===== src/rtl/z80_io_responder.sv =====
// Z80 I/O target: answers IN/OUT cycles to a small register window, inserts
// programmable wait states, and supplies an interrupt vector on acknowledge.
//
// state    | meaning
// ---------+----------------------------------------------------------
// S_IDLE   | no cycle in progress, watching for a window hit or intack
// S_WAIT   | holding nWAIT low while the wait-state counter runs down
// S_ACCESS | register write or read-data launch happens on this edge
// S_DONE   | read data held on the bus until nIORQ is released
// S_ACK    | interrupt vector driven until nIORQ is released
module z80_io_responder #(
    parameter logic [7:0] PORT_BASE   = 8'h10,
    parameter int         NUM_REGS    = 4,
    parameter int         WAIT_STATES = 2,
    parameter logic [7:0] VECTOR      = 8'hFF
) (
    input  logic                  CLK,
    input  logic                  nRESET,
    input  logic [7:0]            A,
    input  logic [7:0]            D_in,
    output logic [7:0]            D_out,
    output logic                  D_oe,
    input  logic                  nIORQ,
    input  logic                  nRD,
    input  logic                  nWR,
    input  logic                  nM1,
    output logic                  nWAIT,
    output logic                  nINT,
    input  logic                  irq_req,
    output logic [NUM_REGS*8-1:0] regs_out
);

    localparam int IDX_W = $clog2(NUM_REGS);
    localparam logic [3:0] WAIT_INIT = (WAIT_STATES > 0) ? 4'(WAIT_STATES - 1) : 4'd0;

    typedef enum logic [2:0] {
        S_IDLE,
        S_WAIT,
        S_ACCESS,
        S_DONE,
        S_ACK
    } state_t;

    state_t             state_q, state_d;
    logic [IDX_W-1:0]   idx_q, idx_d;
    logic               wr_q, wr_d;
    logic [3:0]         cnt_q, cnt_d;
    logic               nwait_q, nwait_d;
    logic               doe_q, doe_d;
    logic [7:0]         dout_q, dout_d;
    logic               pend_q, pend_d;
    logic               ie_q, ie_d;
    logic               nint_q, nint_d;
    // Slot 0 is the CTRL register (ie/pending), so data storage starts at 1.
    logic [7:0]         regs_q [1:NUM_REGS-1];
    logic [7:0]         regs_d [1:NUM_REGS-1];

    logic io_rd, io_wr, intack, match, pend_clr, strobe_held;

    // Bus decode, next-state and next-output computation.
    always_comb begin
        io_rd       = ~nIORQ & ~nRD & nM1;
        io_wr       = ~nIORQ & ~nWR & nM1;
        intack      = ~nIORQ & ~nM1;
        match       = (A[7:IDX_W] == PORT_BASE[7:IDX_W]);
        strobe_held = wr_q ? io_wr : io_rd;

        state_d  = state_q;
        idx_d    = idx_q;
        wr_d     = wr_q;
        cnt_d    = cnt_q;
        nwait_d  = nwait_q;
        doe_d    = doe_q;
        dout_d   = dout_q;
        ie_d     = ie_q;
        regs_d   = regs_q;
        pend_clr = 1'b0;

        case (state_q)
            S_IDLE: begin
                if ((io_rd | io_wr) & match) begin
                    idx_d = A[IDX_W-1:0];
                    wr_d  = io_wr;
                    if (WAIT_STATES > 0) begin
                        state_d = S_WAIT;
                        cnt_d   = WAIT_INIT;
                        nwait_d = 1'b0;
                    end else begin
                        state_d = S_ACCESS;
                    end
                end else if (intack & pend_q & ie_q) begin
                    state_d = S_ACK;
                    doe_d   = 1'b1;
                    dout_d  = VECTOR;
                end
            end
            S_WAIT: begin
                // A withdrawn strobe aborts the cycle with no side effects.
                if (!strobe_held) begin
                    nwait_d = 1'b1;
                    state_d = S_IDLE;
                end else if (cnt_q == 4'd0) begin
                    nwait_d = 1'b1;
                    state_d = S_ACCESS;
                end else begin
                    cnt_d = cnt_q - 4'd1;
                end
            end
            S_ACCESS: begin
                if (wr_q) begin
                    if (idx_q == '0) begin
                        ie_d     = D_in[1];
                        pend_clr = D_in[0];
                    end else begin
                        regs_d[idx_q] = D_in;
                    end
                end else begin
                    doe_d  = 1'b1;
                    dout_d = (idx_q == '0) ? {6'b0, ie_q, pend_q} : regs_q[idx_q];
                end
                state_d = S_DONE;
            end
            S_DONE: begin
                if (nIORQ) begin
                    doe_d   = 1'b0;
                    state_d = S_IDLE;
                end
            end
            S_ACK: begin
                if (nIORQ) begin
                    pend_clr = 1'b1;
                    doe_d    = 1'b0;
                    state_d  = S_IDLE;
                end
            end
            default: state_d = S_IDLE;
        endcase

        // A new request wins over any clear arriving on the same edge.
        pend_d = irq_req | (pend_q & ~pend_clr);
        nint_d = ~(pend_d & ie_d);
    end

    // State and registered outputs, all cleared asynchronously.
    always_ff @(posedge CLK or negedge nRESET) begin
        if (!nRESET) begin
            state_q <= S_IDLE;
            idx_q   <= '0;
            wr_q    <= 1'b0;
            cnt_q   <= 4'd0;
            nwait_q <= 1'b1;
            doe_q   <= 1'b0;
            dout_q  <= 8'h00;
            pend_q  <= 1'b0;
            ie_q    <= 1'b0;
            nint_q  <= 1'b1;
            for (int i = 1; i < NUM_REGS; i++) begin
                regs_q[i] <= 8'h00;
            end
        end else begin
            state_q <= state_d;
            idx_q   <= idx_d;
            wr_q    <= wr_d;
            cnt_q   <= cnt_d;
            nwait_q <= nwait_d;
            doe_q   <= doe_d;
            dout_q  <= dout_d;
            pend_q  <= pend_d;
            ie_q    <= ie_d;
            nint_q  <= nint_d;
            for (int i = 1; i < NUM_REGS; i++) begin
                regs_q[i] <= regs_d[i];
            end
        end
    end

    // Flatten register contents; the CTRL slot is shown as zeros.
    always_comb begin
        regs_out = '0;
        for (int i = 1; i < NUM_REGS; i++) begin
            regs_out[i*8 +: 8] = regs_q[i];
        end
    end

    assign D_out = dout_q;
    assign D_oe  = doe_q;
    assign nWAIT = nwait_q;
    assign nINT  = nint_q;

endmodule


===== config.mk =====
export PLATFORM = asap7
export DESIGN_NAME = z80_io_responder
export DESIGN_NICKNAME = d
export VERILOG_FILES = /design/src/rtl/z80_io_responder.sv
export SDC_FILE = /design/constraint.sdc
export NUM_CORES = 1
export LEC_CHECK = 0
export ABC_AREA = 1
export BUFFER_PORTS_ARGS = -buffer_cell BUFx2_ASAP7_75t_R
export CORE_MARGIN = 0.75
export CORE_UTILIZATION = 50
export CORNER = BC
export CTS_CLUSTER_DIAMETER = 5
export DETAILED_ROUTE_END_ITERATION = 10
export GPL_TIMING_DRIVEN = 0
export HOLD_SLACK_MARGIN = 8.0
export PLACE_DENSITY = 0.87
export SLEW_MARGIN = 20
export SYNTH_ARGS = -nofsm -noshare
export SYNTH_HDL_FRONTEND = slang
export SYNTH_SLANG_ARGS = --single-unit

===== constraint.sdc =====
# times in ps, capacitances in fF
create_clock -name CLK -period 225 [get_ports CLK]
set_input_delay 22.5 -clock CLK [delete_from_list [all_inputs] [get_ports CLK]]
set_output_delay 22.5 -clock CLK [all_outputs]
set_load 2 [all_outputs]

==> impl_metrics.tcl, run 1 <==
set metrics [dict create \
    slew_violations 0 \
    min_period_ps 199.3 \
    grtUsageTotal_pct 8.633 \
    place_ws_ps 32.46 \
    wl_m4_um 78 \
    avgSynthCellArea_um2 0.1332 \
    dieArea_um2 109.6 \
    internal_power_w 0.0004517 \
    wirelength_um 746 \
    row_count 32 \
    cts_resized 0 \
    cts.clk_slew.worst_paths_ps 36 \
    yosysUniqueCellTypes 30 \
    cp_data_required_time_ps 254 \
    grt_pass1_vias 2852 \
    cts.sinks 47 \
    rsz0062_at_grt "false" \
    ir_drop_mv 5.164 \
    setup_viol 0 \
    core_um2 76.98 \
    start_util_pct 52.24 \
    antenna_cells 0 \
    routedWlPerCell_um 1.504 \
    clkLatencyLatePin_ps 43 \
    place_hpwl_um 574.8 \
    cts_tree "built" \
    combPwrFrac_pct 38.7 \
    cp_max_fo 6 \
    synth_top_area_share_pct 44.31 \
    synth_top_area_cell "DFFASRHQNx1" \
    ys_warn_count 1 \
    synth_area_um2 40.21 \
    synthCells 302 \
    finalClockSkew_ps 4.492 \
    timing.final.ws_setup_ps 25.73 \
    startpoint_type "flop" \
    drtIter0Drc 47 \
    final_hold_viol_count 0 \
    die_y_um 10.47 \
    io_pins 66 \
    drive_gt1_share_pct 28.70 \
    hold_slack_ps 9.119 \
    place.gp.congestion 0.5828 \
    maxCapViolCount 0 \
    ys_seq_elements 47 \
    vias_per_cell 5.855 \
    seq_power_share_pct 40.8 \
    final_cell_area_um2 50.07 \
    grt-ovfl-total 0 \
    m3_length_um 380 \
    route.vias.total 2904 \
    path_class "flop to flop" \
    cts_buffer_depth 2 \
    placement.io_buffers 57 \
    p_sw_w 0.0003055 \
    placed_area_um2 48.55 \
    ant_nets 0 \
    synth_area_leaders "DFFASRHQNx1, NOR2x1, AO21x1" \
    tns_ps 0 \
    drt_first_pass_iters 4 \
    tightest_slew_ps 163.8 \
    hp-class "input pin to flop" \
    power.leakage_nw 24.79 \
    synth_seq_area_share_pct 44.31 \
    drt-m2-wl_um 249 \
    cts_root_buffer "BUFx2" \
    htree_levels 2 \
    pwr-share-clk_pct 20.5 \
    cts_buffers 5 \
    endpoint_kind "flop" \
    powerDensity_nw_per_um2 15120 \
    synthToLayoutAreaGrowth_pct 24.51 \
    grt_max_degree 48 \
    drcViolationCount 0 \
    grt_pass1_wl_um 1240 \
    period_share_pct 88.56 \
    crit_arrival_ps 228 \
    fmax_ghz 5.018 \
    die_w_um 10.47 \
    nNetsFinal 454 \
    slew_headroom_pct 48.81 \
    swShare_pct 40.35 \
    status "complete, no violations" \
]
==> state kept, by name, indices dropped and copies added (netlist names) <==
| name | count |
|---|---|
| regs_out | 24 |
| D_out | 8 |
| cnt_q | 4 |
| state_q | 3 |
| idx_q | 2 |
| D_oe | 1 |
| ie_q | 1 |
| nINT | 1 |
| nWAIT | 1 |
| pend_q | 1 |
| wr_q | 1 |
==> worst max-delay path, stage by stage, from the launching register on <==
cell         delay, ps
DFFASRHQNx1         61
INVx2               16
AND3x4              26
INVx2                8
AOI21x1             19
NAND2x2             17
NAND2x2             17
NAND2x1             10
NAND2x1              9
==> cell families (layout without fill, tap and decap cells) <==
group / Yosys count / after routing / share of synthesized area [%]
simple gates: 97 / 97 / 24.33
buf+inv: 81 / 158 / 11.06
compound gates: 74 / 74 / 19.69
flops: 47 / 47 / 44.31
other cells: 2 / 55 / 0.2175
xor+xnor: 1 / 1 / 0.3988
==> path summary, 6_finish.rpt <==
| check | start | end | slack, ps | depth (start not counted) |
|---|---|---|---|---|
| setup / recovery | state_q[0]$_DFFE_PN0P_ | cnt_q[1]$_DFFE_PN0P_ | 26 | 8 |
| hold / removal | D_in[1] | regs_out[17]$_DFFE_PN0P_ | 9 | 4 |
| setup reg to reg | state_q[0]$_DFFE_PN0P_ | cnt_q[1]$_DFFE_PN0P_ | 26 | 8 |
| hold reg to reg | cnt_q[3]$_DFFE_PN0P_ | cnt_q[3]$_DFFE_PN0P_ | 37 | 1 |
| max in group asynchronous | nRESET | nINT$_DFF_PN1_ | 150 | 2 |
| min in group asynchronous | nRESET | state_q[0]$_DFFE_PN0P_ | 14 | 2 |
==> metrics by stage <==
| step | cells | total power [W] | util [%] |
|---|---|---|---|
| floorplan | 355 | 0.0005507 | - |
| global placement | 476 | 0.0006007 | 63.07 |
| detailed placement | 476 | 0.0006047 | 63.07 |
| CTS | 495 | 0.0007592 | 64.94 |
| global route | 496 | 0.0007844 | 65.04 |
| finish | 496 | 0.0007573 | 65.04 |
==> Yosys cell counts, drive strengths merged <==
cell / number
INV: 66
NOR2: 49
DFFASRHQN: 47
AO21: 32
NAND2: 22
BUF: 15
AND3: 13
AOI21: 13
OAI21: 12
NAND3: 5
AND2: 4
AOI22: 4
OA211: 4
OA21: 4
AO22: 3
AOI211: 2
NOR3: 2
AND4: 1
OR2: 1
TIEHI: 1
TIELO: 1
XOR2: 1
==> layout by cell type, fill, tap and decap left out, types with 3 or more instances in the layout <==
cell | synthesis | routed
NAND2x1 | 15 | 15
DFFASRHQNx1 | 47 | 47
OA211x2 | 4 | 4
AOI22x1 | 4 | 4
AO21x1 | 32 | 32
AOI21x1 | 13 | 13
INVx1 | 60 | 60
NOR2x1 | 47 | 47
AO22x1 | 3 | 3
BUFx3 | 3 | 3
NAND2x2 | 7 | 7
BUFx2 | 9 | 83
AND3x1 | 10 | 10
AND2x2 | 4 | 4
TIEHIx1 | 1 | 47
INVx2 | 6 | 6
OA21x2 | 4 | 4
TIELOx1 | 1 | 8
NAND3x1 | 5 | 5
OAI21x1 | 12 | 12
==> timing repair <==
item / CTS / global route
endpoints found under the hold margin: 21 / 3
hold buffers: 11 / 1
setup buffers: 0 / 0
==> power by group through the flow <==
| stage | Clock (W) | Sequential (W) | Combinational (W) |
|---|---|---|---|
| floorplan | 0 | 0.000314 | 0.000237 |
| global placement | 0 | 0.000316 | 0.000284 |
| detailed placement | 0 | 0.000317 | 0.000287 |
| CTS | 0.000156 | 0.000310 | 0.000293 |
| global route | 0.000164 | 0.000312 | 0.000309 |
| finish | 0.000155 | 0.000309 | 0.000293 |
==> metal layers <==
layer	vias up	track usage, %	share of wire, %
M7	-	0	0
M6	0	0	0
M5	0	2.911	5.1
M4	51	2.462	10
M3	190	17.88	51
M2	1529	18.90	33
M1	1134	-	-
==> layout make-up <==
class	instances	area, um2
sequential	47	17.82
tie	55	2.406
buffer	15	1.473
timing repair buffer	69	5.030
multi-input combinational	172	17.86
clock inverter	3	0.2770
inverter	66	2.974
tap	64	1.866
clock buffer	5	0.3645
fill	425	26.91
Note: power is estimated with default switching activity, not from simulation.
==> run 2: changes to the inputs <==
--- a/config.mk
+++ b/config.mk
@@ -10,6 +10,7 @@
 export CORE_MARGIN = 0.75
 export CORE_UTILIZATION = 50
 export CORNER = BC
+export CTS_BUF_LIST = BUFx16f_ASAP7_75t_R
 export CTS_CLUSTER_DIAMETER = 5
 export DETAILED_ROUTE_END_ITERATION = 10
 export GPL_TIMING_DRIVEN = 0
==> run 2 against run 1 <==
Wire length shrank 0.54%. First-iteration DRC count grew 13%. Critical path depth is the same. Sequential share of layout area shrank 0.31 points. Non-clock buffer count shrank 11. Sequential power is essentially flat. Clock power grew 120%. Via count grew 0.14%. Utilization grew 0.57 points. Count of clock-buffer cells in the layout is the same. Die area is the same. Critical path type unchanged. Largest cell class unchanged. Highest routed layer unchanged.
==> impl_metrics.tcl, run 2 (synthesized netlist as in run 1, its figures left out) <==
set metrics [dict create \
    placed_area_um2 48.55 \
    min_period_ps 194.4 \
    path_class "flop to flop" \
    nFillCells 411 \
    finish.utilization_pct 65.61 \
    finalClockSkew_ps 2.454 \
    powerDensity_nw_per_um2 18780 \
    dieArea_um2 109.6 \
    power.leakage_nw 25.70 \
    slew_headroom_pct 46.93 \
    status "complete, no violations" \
    place.gp.congestion 0.5828 \
    cp_max_fo 10 \
    place_ws_ps 32.46 \
    antenna_cells 0 \
    grt_pass1_wl_um 1236 \
    ir_drop_mv 6.732 \
    final_cells 485 \
    final_common_cell "BUFx2" \
    place_hpwl_um 574.8 \
    start_util_pct 52.24 \
    row_count 32 \
    rsz0062_at_grt "false" \
    final_cell_mix "BUFx2, INVx1, DFFASRHQNx1, TIEHIx1, NOR2x1" \
    io_pins 66 \
    timing.final.ws_setup_ps 30.60 \
    slew_violations 0 \
    final_hold_viol_count 0 \
    htree_levels 2 \
    grt_pass1_vias 2807 \
    cts_root_buffer "BUFx16f" \
    drive_gt1_share_pct 26.84 \
    die_y_um 10.47 \
    wl_m4_um 85 \
    r2r-start "state_q[2]$_DFFE_PN0P_" \
    r2r-end "D_out[3]$_DFFE_PN0P_" \
    fmax_ghz 5.144 \
    vias_per_cell 5.996 \
    drtIter0Drc 53 \
    drcViolationCount 0 \
    wirelength_um 742 \
    cp_data_required_time_ps 244 \
    drt-m2-wl_um 248 \
    startpoint_type "flop" \
    setup_viol 0 \
    route.vias.total 2908 \
    largest_reg_flops 24 \
    hp-class "input pin to flop" \
    core_um2 76.98 \
    die_w_um 10.47 \
    grt_max_degree 48 \
    endpoint_kind "flop" \
    cts.sinks 47 \
    r2r_cells 8 \
    dp.cells 476 \
    m3_length_um 368 \
    drt_first_pass_iters 3 \
    cts_tree "built" \
    placement.io_buffers 57 \
    grtUsageTotal_pct 8.680 \
    grt-ovfl-total 0 \
    worstHoldStart "A[1]" \
    routedWlPerCell_um 1.530 \
    crit_arrival_ps 213 \
    period_share_pct 86.40 \
    hold_buffers 1 \
    cts_buffer_depth 2 \
    tightest_slew_ps 169.8 \
    clkLatencyLatePin_ps 32 \
    post-cts-setup-buffers 0 \
    ant_nets 0 \
    synthToLayoutAreaGrowth_pct 25.60 \
    reg2reg_setup_slack_ps 31 \
    cts_resized 0 \
    cts_buffers 5 \
    cts.clk_slew.worst_paths_ps 10 \
    tns_ps 0 \
    final_cell_area_um2 50.51 \
    hold_end "idx_q[1]$_DFFE_PN0P_" \
    hold_depth 3 \
    nNetsFinal 443 \
    maxCapViolCount 0 \
]
==> run 2: changes by cell type in the layout (fill, tap and decap cells not counted), sizes merged <==
| cell | before | now |
|---|---|---|
| BUF | 89 | 78 |
==> run 2: worst max-delay path by stage <==
| stage | from | end | slack (ps) |
|---|---|---|---|
| after floorplan | state_q[2]$_DFFE_PN0P_ | D_out[3]$_DFFE_PN0P_ | 43 |
| after global placement | state_q[2]$_DFFE_PN0P_ | D_out[3]$_DFFE_PN0P_ | 35 |
| after detailed placement | state_q[2]$_DFFE_PN0P_ | D_out[3]$_DFFE_PN0P_ | 32 |
| after CTS | state_q[2]$_DFFE_PN0P_ | D_out[3]$_DFFE_PN0P_ | 31 |
| after global routing | state_q[2]$_DFFE_PN0P_ | D_out[3]$_DFFE_PN0P_ | 22 |
| final | state_q[2]$_DFFE_PN0P_ | D_out[3]$_DFFE_PN0P_ | 31 |
==> run 2: per-layer routing <==
layer,part of all wire [%],track usage [%],vias to the layer above
M2,33,18.92,1499
M4,11,2.573,56
M7,0,0,-
M1,-,-,1112
M5,5.4,3.485,0
M3,50,17.57,241
M6,0,0,0
==> run 2: where the power goes <==
group          switching [W]  leakage, nW  total [W]  internal, W
Clock               0.000136         1.84   0.000347     0.000212
Combinational       0.000168         18.3   0.000289     0.000121
Sequential         0.0000238         5.57   0.000312     0.000288
==> run 2: layout make-up <==
class / instances / area (um2) / area share (%)
buffer: 15 / 1.473 / 2.916
clock buffer: 5 / 1.604 / 3.176
clock inverter: 3 / 0.2770 / 0.5485
inverter: 66 / 2.974 / 5.889
multi-input combinational: 172 / 17.86 / 35.36
sequential: 47 / 17.82 / 35.28
tap: 64 / 1.866 / 3.695
tie: 55 / 2.406 / 4.763
timing repair buffer: 58 / 4.228 / 8.372
==> run 2: through the flow <==
stage / power, W / hold slack, ps
2_1_floorplan: 0.0005507 / -3.292
5_1_grt: 0.0009738 / 13.14
4_1_cts: 0.0009500 / 14.00
3_3_place_gp: 0.0006007 / 36.76
3_5_place_dp: 0.0006047 / 36.89
6_report: 0.0009483 / 14.43
==> run 2: worst max-delay path: stages (launching register included) <==
cell and delay [ps]:
DFFASRHQNx1 57, AND3x2 21, BUFx6f 15, OAI21x1 10
AND3x1 23, BUFx6f 17, BUFx12f 17, NOR2x2 8
AOI21x1 9
==> run 3: changes to the inputs <==
--- a/config.mk
+++ b/config.mk
@@ -6,8 +6,8 @@
 export NUM_CORES = 1
 export LEC_CHECK = 0
 export ABC_AREA = 1
+export ABC_CLOCK_PERIOD_IN_PS = 225
 export BUFFER_PORTS_ARGS = -buffer_cell BUFx2_ASAP7_75t_R
-export CORE_MARGIN = 0.75
 export CORE_UTILIZATION = 50
 export CORNER = BC
 export CTS_BUF_LIST = BUFx16f_ASAP7_75t_R
==> run 3 against run 2 <==
Utilization grew 0.28 points. Die area grew 9.8%. Global-route usage is 0.38 points lower. First-iteration DRC count shrank 23%. Critical endpoint unchanged.
==> impl_metrics.tcl, run 3 (synthesized netlist as in run 1, its figures left out) <==
set metrics [dict create \
    start_util_pct 52.24 \
    seq_power_share_pct 32.9 \
    final_cell_mix "BUFx2, INVx1, DFFASRHQNx1, TIEHIx1, NOR2x1" \
    routedWlPerCell_um 1.565 \
    path_class "flop to flop" \
    power.leakage_nw 25.70 \
    core_um2 76.98 \
    drcViolationCount 0 \
    cts_root_buffer "BUFx16f" \
    final_cells 485 \
    rsz0062_at_grt "false" \
    status "complete, no violations" \
    grt_pass1_wl_um 1290 \
    tns_ps 0 \
    drt_first_pass_iters 2 \
    cts_buffer_depth 2 \
    multi_input_area_um2 17.86 \
    dp.cells 476 \
    endpoint_kind "flop" \
    ir_drop_mv 6.476 \
    cp_max_fo 10 \
    startpoint_type "flop" \
    p_sw_w 0.0003287 \
    grt_pass1_vias 2780 \
    grt-ovfl-total 0 \
    place_hpwl_um 600.4 \
    post-cts-setup-buffers 0 \
    synthToLayoutAreaGrowth_pct 26.14 \
    place.gp.congestion 0.5491 \
    powerDensity_nw_per_um2 18730 \
    route.vias.total 2892 \
    slew_headroom_pct 50.41 \
    drtIter0Drc 41 \
    cts_buffers 5 \
    maxCapViolCount 0 \
    cts.clk_slew.worst_paths_ps 10 \
    tightest_slew_ps 158.7 \
    nFillCells 422 \
    final_hold_viol_count 0 \
    slew_violations 0 \
    ant_nets 0 \
    die_w_um 10.97 \
    wirelength_um 759 \
    htree_levels 2 \
    nNetsFinal 443 \
    antenna_cells 0 \
    largest_reg_flops 24 \
    crit_arrival_ps 213 \
    hp-class "input pin to flop" \
    dieArea_um2 120.3 \
    grtUsageTotal_pct 8.301 \
    grt_max_degree 48 \
    swShare_pct 34.60 \
    finalClockSkew_ps 2.741 \
    regArea_um2 17.82 \
    die_y_um 10.97 \
    internal_power_w 0.0006213 \
    pwr-share-clk_pct 36.8 \
    final_common_cell "BUFx2" \
    cp_data_required_time_ps 243 \
    setup_viol 0 \
    min_period_ps 195.6 \
    cts.sinks 47 \
    clkLatencyLatePin_ps 33 \
    fmax_ghz 5.112 \
    drive_gt1_share_pct 26.84 \
    vias_per_cell 5.963 \
    period_share_pct 86.94 \
    placement.io_buffers 57 \
    cts_tree "built" \
    row_count 32 \
    combPwrFrac_pct 30.3 \
    io_pins 66 \
]
[run 3: cell types whose count changed in the layout (fill, tap and decap cells not counted), sizes merged]
| cell | change |
|---|---|
| CKINVDC | +1 |
| INV | -1 |
[run 3: path summary, 6_finish.rpt]
| path | from | end | slack (ps) | depth (start not counted) |
|---|---|---|---|---|
| worst max register to register | state_q[2]$_DFFE_PN0P_ | D_out[3]$_DFFE_PN0P_ | 29 | 8 |
| worst min-delay path | A[0] | idx_q[0]$_DFFE_PN0P_ | 13 | 3 |
| worst max-delay path | state_q[2]$_DFFE_PN0P_ | D_out[3]$_DFFE_PN0P_ | 29 | 8 |
| max in group asynchronous | nRESET | nINT$_DFF_PN1_ | 147 | 1 |
| worst min register to register | cnt_q[3]$_DFFE_PN0P_ | cnt_q[3]$_DFFE_PN0P_ | 37 | 1 |
| min in group asynchronous | nRESET | wr_q$_DFFE_PN0P_ | 16 | 1 |
[run 3: power by group through the flow]
stage               sequential, W  combinational [W]  clock [W]
global route             0.000315           0.000302   0.000361
floorplan                0.000314           0.000237          0
finish                   0.000313           0.000288   0.000349
detailed placement       0.000318           0.000288          0
global placement         0.000316           0.000285          0
CTS                      0.000313           0.000289   0.000351
[run 3: layout make-up]
class | count | area share (%)
plain buffers | 15 | 2.903
clock buffers | 5 | 3.162
clock inverters | 3 | 0.9773
inverters | 66 | 5.864
multi-input cells | 172 | 35.21
flip-flops and latches | 47 | 35.13
well taps | 64 | 3.679
tie cells | 55 | 4.743
repair buffers | 58 | 8.336
[run 3: critical path: stages, from the launching register on]
cell	delay, ps
DFFASRHQNx1	57
AND3x2	21
BUFx6f	15
OAI21x1	9
AND3x1	23
BUFx6f	17
BUFx12f	16
NOR2x2	8
AOI21x1	9
[run 3: timing repair]
| item | CTS | global route |
|---|---|---|
| gates resized for setup | 0 | 0 |
| hold buffers | 1 | 0 |
| hold endpoints to repair | 2 | 0 |
| setup endpoints to repair | 0 | 0 |
[run 3: per-stage QoR]
stage	setup slack, ps	total power (W)	hold slack, ps	area [um2]	util, %
global route	24.43	0.0009784	13.21	50.72	65.89
finish	29.38	0.0009501	13.39	50.72	65.89
detailed placement	33.11	0.0006052	37.84	48.55	63.07
CTS	31.16	0.0009529	13.03	50.72	65.89
global placement	34.81	0.0006010	36.82	48.55	63.07
floorplan	42.89	0.0005507	-3.292	42.53	-
[run 3: routing by layer]
metal	wire (um)	part of all wire (%)	GRT usage (%)
M7	0	0	0
M6	0	0	0
M5	44	5.8	3.658
M4	78	10	2.127
M3	384	51	16.84
M2	250	33	17.88
